### config.mk
export PLATFORM = asap7
export DESIGN_NAME = idct4_pipe
export DESIGN_NICKNAME = d
export VERILOG_FILES = /design/src/rtl/idct4_pipe.sv
export SDC_FILE = /design/constraint.sdc
export NUM_CORES = 1
export LEC_CHECK = 0
export BUFFER_PORTS_ARGS = -buffer_cell BUFx4_ASAP7_75t_R
export CAP_MARGIN = 20
export CORE_MARGIN = 1
export CORE_UTILIZATION = 62
export CORNER = WC
export DETAILED_ROUTE_END_ITERATION = 10
export GPL_ROUTABILITY_DRIVEN = 0
export PLACE_DENSITY = 0.94
export SLEW_MARGIN = 25
export SYNTH_ARGS = -nofsm -noshare
export SYNTH_HDL_FRONTEND = slang
export SYNTH_SLANG_ARGS = --single-unit
### constraint.sdc
# times in ps, capacitances in fF
create_clock -name clk -period 2110 [get_ports clk]
set_input_delay 422 -clock clk [delete_from_list [all_inputs] [get_ports clk]]
set_output_delay 422 -clock clk [all_outputs]
set_load 0.5 [all_outputs]
### src/rtl/idct4_pipe.sv
`default_nettype none
// +----------------------------------------------------------------------------+
// | Module   : idct4_pipe                                                      |
// | Purpose  : 4-point 1-D inverse DCT, three-stage pipeline with rounding     |
// |            shift, output saturation, per-vector bypass and a valid/ready   |
// |            handshake with full backpressure.                               |
// | Ports    : clk, reset (async, active-low)                                  |
// |            in_valid/in_ready/in_mode, d_in_1..4  : input vector x0..x3     |
// |            out_valid/out_ready, d_out_1..4       : output vector y0..y3    |
// |            out_sat : at least one lane of the output vector was clipped    |
// | Revision : 1.0 - initial release                                           |
// +----------------------------------------------------------------------------+
module idct4_pipe #(
  parameter int IN_W  = 16,
  parameter int OUT_W = 24,
  parameter int SHIFT = 0
) (
  input  logic                    clk,
  input  logic                    reset,
  input  logic                    in_valid,
  output logic                    in_ready,
  input  logic                    in_mode,
  input  logic signed [IN_W-1:0]  d_in_1,
  input  logic signed [IN_W-1:0]  d_in_2,
  input  logic signed [IN_W-1:0]  d_in_3,
  input  logic signed [IN_W-1:0]  d_in_4,
  output logic                    out_valid,
  input  logic                    out_ready,
  output logic signed [OUT_W-1:0] d_out_1,
  output logic signed [OUT_W-1:0] d_out_2,
  output logic signed [OUT_W-1:0] d_out_3,
  output logic signed [OUT_W-1:0] d_out_4,
  output logic                    out_sat
);

  // Butterfly precision, recombine/round precision (room for the bypass
  // pre-shift plus the rounding add), and the clip-compare width.
  localparam int BW = IN_W + 9;
  localparam int YW = IN_W + SHIFT + 11;
  localparam int CW = ((YW > OUT_W) ? YW : OUT_W) + 1;

  localparam logic signed [BW-1:0] c_k64  = BW'(64);
  localparam logic signed [BW-1:0] c_k83  = BW'(83);
  localparam logic signed [BW-1:0] c_k36  = BW'(36);
  // Half an LSB of the shifted result; zero when SHIFT = 0.
  localparam logic signed [YW-1:0] c_half = YW'((2 ** SHIFT) / 2);
  localparam logic signed [CW-1:0] c_max  = {{(CW-OUT_W+1){1'b0}}, {(OUT_W-1){1'b1}}};
  localparam logic signed [CW-1:0] c_min  = {{(CW-OUT_W+1){1'b1}}, {(OUT_W-1){1'b0}}};

  // Global advance: the whole pipe moves unless a valid output is blocked.
  logic w_en;
  logic r_out_valid;
  assign w_en     = !r_out_valid || out_ready;
  assign in_ready = w_en;

  // ---------------------------------------------------------------- stage 1
  logic signed [IN_W-1:0] w_x  [4];
  logic signed [BW-1:0]   w_xs [4];
  logic signed [BW-1:0]   w_e0, w_e1, w_o0, w_o1;

  assign w_x[0] = d_in_1;
  assign w_x[1] = d_in_2;
  assign w_x[2] = d_in_3;
  assign w_x[3] = d_in_4;

  for (genvar k = 0; k < 4; k++) begin : g_sext
    assign w_xs[k] = {{9{w_x[k][IN_W-1]}}, w_x[k]};
  end

  assign w_e0 = c_k64 * w_xs[0] + c_k64 * w_xs[2];
  assign w_e1 = c_k64 * w_xs[0] - c_k64 * w_xs[2];
  assign w_o0 = c_k83 * w_xs[1] + c_k36 * w_xs[3];
  assign w_o1 = c_k36 * w_xs[1] - c_k83 * w_xs[3];

  logic                   r_s1_valid;
  logic                   r_s1_mode;
  logic signed [BW-1:0]   r_e0, r_e1, r_o0, r_o1;
  logic signed [IN_W-1:0] r_s1_x [4];   // raw samples kept for bypass

  always_ff @(posedge clk or negedge reset) begin
    if (!reset) begin
      r_s1_valid <= 1'b0;
      r_s1_mode  <= 1'b0;
      r_e0       <= '0;
      r_e1       <= '0;
      r_o0       <= '0;
      r_o1       <= '0;
      for (int k = 0; k < 4; k++) r_s1_x[k] <= '0;
    end else if (w_en) begin
      r_s1_valid <= in_valid;
      r_s1_mode  <= in_mode;
      r_e0       <= w_e0;
      r_e1       <= w_e1;
      r_o0       <= w_o0;
      r_o1       <= w_o1;
      for (int k = 0; k < 4; k++) r_s1_x[k] <= w_x[k];
    end
  end

  // ---------------------------------------------------------------- stage 2
  logic signed [YW-1:0] w_e0x, w_e1x, w_o0x, w_o1x;
  logic signed [YW-1:0] w_yc  [4];
  logic signed [YW-1:0] w_byp [4];
  logic signed [YW-1:0] w_y   [4];

  assign w_e0x = {{(YW-BW){r_e0[BW-1]}}, r_e0};
  assign w_e1x = {{(YW-BW){r_e1[BW-1]}}, r_e1};
  assign w_o0x = {{(YW-BW){r_o0[BW-1]}}, r_o0};
  assign w_o1x = {{(YW-BW){r_o1[BW-1]}}, r_o1};

  assign w_yc[0] = w_e0x + w_o0x;
  assign w_yc[1] = w_e1x + w_o1x;
  assign w_yc[2] = w_e1x - w_o1x;
  assign w_yc[3] = w_e0x - w_o0x;

  // Bypass pre-scales by 2^SHIFT so the rounding stage returns x unchanged.
  for (genvar k = 0; k < 4; k++) begin : g_recomb
    assign w_byp[k] = {{(YW-IN_W){r_s1_x[k][IN_W-1]}}, r_s1_x[k]} <<< SHIFT;
    assign w_y[k]   = r_s1_mode ? w_byp[k] : w_yc[k];
  end

  logic                 r_s2_valid;
  logic signed [YW-1:0] r_y [4];

  always_ff @(posedge clk or negedge reset) begin
    if (!reset) begin
      r_s2_valid <= 1'b0;
      for (int k = 0; k < 4; k++) r_y[k] <= '0;
    end else if (w_en) begin
      r_s2_valid <= r_s1_valid;
      for (int k = 0; k < 4; k++) r_y[k] <= w_y[k];
    end
  end

  // ---------------------------------------------------------------- stage 3
  logic signed [YW-1:0]    w_sum [4];
  logic signed [YW-1:0]    w_rnd [4];
  logic signed [CW-1:0]    w_rx  [4];
  logic signed [OUT_W-1:0] w_q   [4];
  logic [3:0]              w_hi;
  logic [3:0]              w_lo;

  for (genvar k = 0; k < 4; k++) begin : g_lane
    assign w_sum[k] = r_y[k] + c_half;
    assign w_rnd[k] = w_sum[k] >>> SHIFT;   // arithmetic: rounds toward -inf
    assign w_rx[k]  = {{(CW-YW){w_rnd[k][YW-1]}}, w_rnd[k]};
    assign w_hi[k]  = (w_rx[k] > c_max);
    assign w_lo[k]  = (w_rx[k] < c_min);
    assign w_q[k]   = w_hi[k] ? c_max[OUT_W-1:0] :
                      w_lo[k] ? c_min[OUT_W-1:0] : w_rx[k][OUT_W-1:0];
  end

  logic signed [OUT_W-1:0] r_dout [4];
  logic                    r_sat;

  always_ff @(posedge clk or negedge reset) begin
    if (!reset) begin
      r_out_valid <= 1'b0;
      r_sat       <= 1'b0;
      for (int k = 0; k < 4; k++) r_dout[k] <= '0;
    end else if (w_en) begin
      r_out_valid <= r_s2_valid;
      // Bubbles never report saturation.
      r_sat       <= r_s2_valid && (|(w_hi | w_lo));
      for (int k = 0; k < 4; k++) r_dout[k] <= w_q[k];
    end
  end

  assign out_valid = r_out_valid;
  assign out_sat   = r_sat;
  assign d_out_1   = r_dout[0];
  assign d_out_2   = r_dout[1];
  assign d_out_3   = r_dout[2];
  assign d_out_4   = r_dout[3];

endmodule
`default_nettype wire

==> impl_metrics.toml, run 1 <==
[synth]
synth_seq_cells = 345
ys_seq_area_frac = 0.3313
synthArstFlopShare = 1.000
avgSynthCellArea_um2 = 0.1360
yosys.area.top_type = "DFFASRHQNx1"
synth_compound_area_frac = 0.2148
synth_comb_area_leader = "compound AO/OA/AOI/OAI gates"
synth_xor_area_frac = 0.1285
synthTopCellsByArea = "DFFASRHQNx1 (33%), AO21x1 (7.8%), XNOR2x2 (7.7%)"
ys.warnings.count = 1
synthFlopType = "DFFASRHQNx1"
synth-simple-area-share = 0.1413
netlist_instances = 2902
synth_area_um2 = 394.8
synth_cell_types = 49
synth_fa_ha_area_frac = 0.1049
synth_top_area_frac = 0.3313

[clock_network]
ctsLongestPathBuffers = 3
cts.sinks = 345
postCtsSetupBuffers = 0
holdBufCountCts = 0
htree_levels = 1
cts_root_buf = "BUFx8"
ctsResizeCount = 0
clk_latency_ps = 132
cts.reportedPaths.clkPinSlew_ps = 23
cts_buffers = 20
cts_tree = "built"

[floorplan]
core_um2 = 631.9
chipWidth_um = 27.23
rows = 93
die_height_um = 27.23
io_pins = 168
die-area_um2 = 741.6
start_util = 0.6247

[cells_and_area]
final_nets = 3488
layout.cells.non_filler = 3541
layout-drive-gt1-share = 0.3413
areaGrowthSynthToFinish_pct = 10.07
n_antenna_cell = 0

[placed_design]
hpwl_mm = 6.259
portBuffers = 167
dp_cells = 3493

[sta]
slew_viol_final = 0
hold_viol = 0
slew_headroom = 0.2580
tightest_slew_ps = 237.5
grt_setup_unrepaired = "false"
fmax_mhz = 609.9
worst_clock_skew_ps = 13.39
setup_tns_ps = 0
finalSetupViolCount = 0
final.min_clock_period_ps = 1640
fin_crit_sh = 0.7771

[power]
peakVddDrop_mv = 1.182
p_switching_mw = 0.4756
p_comb_frac = 0.652
sw_frac_of_total = 0.3892
leakage_nw = 3840
p_int_mw = 0.7427
power_frac_clock = 0.093
power_density_nw_per_um2 = 2813
seqPwrFrac = 0.255

[detailed_routing]
drt_iter0_drc = 867
wl_mm = 8.214
wl_m4_mm = 1.335
wl_m2_mm = 2.435
first_pass_iters = 7
vias = 27110
detail_route.wl_per_cell_um = 2.320
route.m3.wl_mm = 4.228
drc = 0
drt-vias-per-instance = 7.656
antenna_left = 0

[global_route]
grt_max_degree = 99
grt_pass1_vias = 24070
overflow = 0
grt_pass1_wl_mm = 12.59
grtUsageTotal = 0.1304

[critical_path]
cp_max_fo = 13
cp.required_ps = 2204
critical-path-top-delay-family = "compound AO/OA/AOI/OAI gates"
crit_arrival_ps = 1733
crit_buf_inv = 3
crit_path_frequent_cell = "AO21x1"
critPathCaptureType = "flop"
path_class = "in2reg"
slowest_stage = "FAx1"
max_stage_delay_ps = 165
crit_path_start_kind = "primary input"

[status]
status = "finished, final reports clean"

[min_path]
hold_path.class = "reg2reg"

[run]
cap_violations = 0
cell families (layout without fill, tap and decap cells):
| family | Yosys count | in the layout |
|---|---|---|
| buf+inv | 588 | 650 |
| simple gates | 626 | 626 |
| other cells | 1 | 345 |
| compound gates | 780 | 780 |
| xor+xnor | 316 | 316 |
| fa+ha+maj | 246 | 246 |
| flops | 345 | 345 |
state kept, by name (all words and copies together), names as in the netlist:
name	flops
r_s2_valid	1
d_out_4	24
r_s1_x	61
out_sat	1
d_out_3	24
r_y	104
r_o0	23
r_e0	16
d_out_2	24
r_s1_mode	1
r_s1_valid	1
r_o1	23
d_out_1	24
r_e1	17
out_valid	1
metal layers:
metal | vias up | share of wire | global-route usage
M3 | 2221 | 0.51 | 0.2745
M7 | - | 0 | 0
M4 | 168 | 0.16 | 0.02790
M1 | 9632 | - | -
M5 | 4 | 0.026 | 0.02273
M6 | 2 | 0.00037 | 0
M2 | 15080 | 0.30 | 0.3122
layout by cell type (no fill, tap or decap), types with 6 or more instances in the layout:
cell / count
OR3x1: 62
NOR2x1: 80
AND4x1: 9
AO32x1: 11
INVx1: 406
MAJx2: 121
AOI211x1: 18
AO211x2: 6
AO221x1: 16
FAx1: 125
NAND2x1: 153
AND2x2: 192
AO22x1: 17
BUFx2: 19
BUFx16f: 24
OA211x2: 84
OR4x1: 9
AND3x1: 49
AO21x1: 348
OA21x2: 73
AO31x2: 8
AOI21x1: 141
OR2x2: 60
BUFx4: 166
OAI21x1: 25
XOR2x2: 123
DFFASRHQNx1: 345
BUFx5: 8
TIEHIx1: 345
XNOR2x2: 189
OA22x2: 8
cells in the mapped netlist (all sizes together) (2+ instances only):
| cell | instances |
|---|---|
| AND2 | 192 |
| AND3 | 49 |
| AND4 | 9 |
| AND5 | 5 |
| AO21 | 351 |
| AO211 | 6 |
| AO22 | 17 |
| AO221 | 16 |
| AO222 | 3 |
| AO31 | 8 |
| AO32 | 11 |
| AOI21 | 141 |
| AOI211 | 18 |
| AOI221 | 2 |
| BUF | 179 |
| DFFASRHQN | 345 |
| FA | 125 |
| INV | 409 |
| MAJ | 121 |
| NAND2 | 153 |
| NAND3 | 3 |
| NOR2 | 80 |
| NOR3 | 2 |
| OA21 | 73 |
| OA211 | 84 |
| OA22 | 8 |
| OA221 | 2 |
| OA222 | 4 |
| OA31 | 5 |
| OAI21 | 25 |
| OAI22 | 3 |
| OR2 | 60 |
| OR3 | 62 |
| OR4 | 9 |
| OR5 | 2 |
| XNOR2 | 192 |
| XOR2 | 124 |
metrics by stage:
| stage | setup slack [ps] | power (mW) | utilization | hold slack [ps] | area (µm²) |
|---|---|---|---|---|---|
| 6_report | 470.4 | 1.222 | 0.6876 | 85.57 | 434.5 |
| 4_1_cts | 472.8 | 1.212 | 0.6833 | 84.89 | 431.8 |
| 3_5_place_dp | 343.4 | 1.100 | 0.6694 | 84.29 | 423.0 |
| 3_3_place_gp | 365.1 | 1.083 | 0.6688 | 85.23 | 422.6 |
| 2_1_floorplan | 405.0 | 0.9751 | - | 80.18 | 409.8 |
| 5_1_grt | 436.3 | 1.262 | 0.6876 | 86.74 | 434.5 |
power groups by stage:
stage,clock network [mW],registers (mW),logic [mW]
after floorplan,0,0.294,0.682
after global placement,0,0.312,0.772
after detailed placement,0,0.314,0.786
after CTS,0.113,0.311,0.789
after global routing,0.118,0.315,0.829
final,0.114,0.312,0.797
cell type report:
type | count | area [µm²]
clock inverters | 8 | 1.531
tie cells | 345 | 15.09
inverters | 409 | 17.98
clock buffers | 28 | 7.275
multi-input cells | 1968 | 232.8
flip-flops and latches | 345 | 130.8
repair buffers | 205 | 22.28
fillers | 2646 | 197.4
well taps | 233 | 6.794
path summary, 6_finish.rpt:
path | cells past startpoint | slack [ps] | end | from
setup / recovery | 27 | 470 | r_o1[23] | d_in_2[4]
hold / removal | 1 | 86 | r_y[75] | r_y[75]
setup reg to reg | 22 | 929 | r_y[105] | r_e1[6]
hold reg to reg | 1 | 86 | r_y[75] | r_y[75]
max in group asynchronous | 3 | 1462 | r_s1_x[10] | reset
min in group asynchronous | 1 | 286 | d_out_2[21] | reset
Power figures use the tool's default switching activity.
==> run 2: changes to the inputs <==
ABC_AREA = 1   (was not set)
CORE_UTILIZATION = 56   (was 62)
PLACE_DENSITY = 0.9   (was 0.94)
clock period = 1415 ps   (was 2110 ps; I/O delays follow)
==> impl_metrics.toml, run 2 <==
[detailed_routing]
drc = 0
detail_route.wl_per_cell_um = 2.325
first_pass_iters = 4
antenna_left = 0
vias = 27310
drt-vias-per-instance = 7.564
drt_iter0_drc = 802
wl_mm = 8.392

[synth]
synth_commonest_cells = "INVx1 (453), DFFASRHQNx1 (345), NOR2x1 (303)"
synth_cell_types = 43
ys_seq_area_frac = 0.3335
synth_top_area_frac = 0.3335
synth_area_um2 = 392.1
ys.warnings.count = 1
synth_seq_cells = 345
synthTopCellsByArea = "DFFASRHQNx1 (33%), NOR2x1 (6.8%), FAx1 (6.5%)"
yosys.area.top_type = "DFFASRHQNx1"
synthFlopType = "DFFASRHQNx1"
yosysMostFrequentCell = "INVx1"
synthArstFlopShare = 1.000
netlist_instances = 3037
avgSynthCellArea_um2 = 0.1291

[power]
leakage_nw = 3735
power_density_nw_per_um2 = 4154
p_comb_frac = 0.641
peakVddDrop_mv = 2.354
seqPwrFrac = 0.262
sw_frac_of_total = 0.4264
p_int_mw = 1.014
p_switching_mw = 0.7563
power_frac_clock = 0.097

[clock_network]
cts_root_buf = "BUFx8"
clk_latency_ps = 132
cts_tree = "built"
ctsLongestPathBuffers = 3
holdBufCountCts = 0
ctsResizeCount = 0
cts_buffers = 21
cts.reportedPaths.clkPinSlew_ps = 23
htree_levels = 1
postCtsSetupBuffers = 0
cts.sinks = 345

[critical_path]
startpoint = "d_in_4[8]"
crit_path_start_kind = "primary input"
r2r_slack_ps = 315
cp.required_ps = 1508
ff2ff_path_depth = 24
crit_arrival_ps = 1345
r2r-start = "r_o0[6]"
path_class = "in2reg"
critPathCaptureType = "flop"
cp_max_fo = 14
reg2reg_to = "r_y[105]"

[cells_and_area]
areaGrowthSynthToFinish_pct = 8.909
top_register = "r_y"
largest_register_ff_count = 104
multiInputGateArea_um2 = 222.8
layout-drive-gt1-share = 0.2424
layout_common_cells = "INVx1 (449), DFFASRHQNx1 (345), TIEHIx1 (345)"
n_antenna_cell = 0
register_area_um2 = 130.8
fill_cells = 3187
final_common_cell = "INVx1"
final_nets = 3547
reg_top3 = "r_y (104), r_s1_x (61)"

[sta]
slew_viol_final = 0
hold_viol = 0
final.min_clock_period_ps = 1252
setup_tns_ps = 0
fmax_mhz = 798.8
fin_crit_sh = 0.8847
grt_setup_unrepaired = "false"
finalSetupViolCount = 0
tightest_slew_ps = 252.9
worst_clock_skew_ps = 14.58
slew_headroom = 0.2096
fin_ws_ps = 163.1

[floorplan]
io_pins = 168
rows = 97
die_height_um = 28.46
start_util = 0.5670
core_um2 = 691.6
chipWidth_um = 28.46
die-area_um2 = 810.0

[min_path]
min_to = "r_y[85]"
hold_depth = 1
holdCritStartpoint = "r_y[85]"
hold_path.class = "reg2reg"

[placed_design]
pre_cts_slack_ps = 42.19
portBuffers = 167
hpwl_mm = 6.597

[global_route]
overflow = 0
grtUsageTotal = 0.1233
grt_pass1_wl_mm = 12.93
grt_pass1_vias = 24170
grt_max_degree = 94

[status]
status = "finished, final reports clean"

[run]
cap_violations = 0
-- run 2: cell families after synthesis --
group | Yosys count | synth area share
simple gates | 849 | 0.1939
fa+ha+maj | 148 | 0.07277
other cells | 1 | 0.0001116
flops | 345 | 0.3335
buf+inv | 707 | 0.09839
compound gates | 771 | 0.2127
xor+xnor | 216 | 0.08857
-- run 2: worst max-delay path by stage --
| stage | end | slack [ps] | cells past startpoint |
|---|---|---|---|
| 2_1_floorplan | r_o0[23] | 124 | 21 |
| 3_3_place_gp | r_o0[18] | 61 | 22 |
| 3_5_place_dp | r_o0[18] | 42 | 22 |
| 4_1_cts | r_o0[18] | 177 | 22 |
| 5_1_grt | r_o0[18] | 130 | 22 |
| 6_report | r_o0[18] | 163 | 22 |
-- run 2: critical path, stage by stage --
cell and delay, ps:
BUFx4 53, XOR2x2 62, NAND3x1 24, AND2x2 43
INVx1 24, OAI21x1 18, AO21x1 47, AO21x1 43
AO21x2 49, XOR2x2 55, FAx1 99, XOR2x2 72
FAx1 60, INVx1 26, FAx1 102, XOR2x2 75
AO21x1 42, AO21x1 37, INVx1 20, OAI21x1 23
XOR2x2 53, AO21x2 28
-- run 2: power by group through the flow --
stage               sequential [mW]  combinational (mW)  clock [mW]
floorplan                     0.450                1.01           0
global placement              0.465                1.11           0
detailed placement            0.468                1.13           0
CTS                           0.463                1.13       0.172
global route                  0.469                1.19       0.178
finish                        0.465                1.14       0.172
-- run 2: through the flow --
stage                     hold WS, ps    util  total power, mW  area, µm²  cells
after global placement          84.23  0.5998            1.573      414.8   3558
after floorplan                 82.37       -            1.457      407.1   3381
after global routing            88.27  0.6175            1.840      427.0   3610
after detailed placement        86.37  0.6007            1.593      415.4   3562
final                           86.23  0.6175            1.774      427.0   3610
after CTS                       86.42  0.6132            1.763      424.1   3599
-- run 2: layer usage --
layer	part of all wire	vias to the layer above	routed length [µm]	track usage
M1	-	9659	-	-
M2	0.32	15150	2665	0.3060
M3	0.49	2343	4125	0.2490
M4	0.17	149	1398	0.03087
M5	0.024	6	200	0.01861
M6	0.00024	4	2	0
M7	0	-	0	0
-- run 2: cell type report --
type,count,share of cell area
tie cells,345,0.03534
inverters,454,0.04688
clock buffers,27,0.01687
flip-flops and latches,345,0.3063
clock inverters,10,0.003414
well taps,243,0.01659
multi-input cells,1984,0.5216
repair buffers,202,0.05302
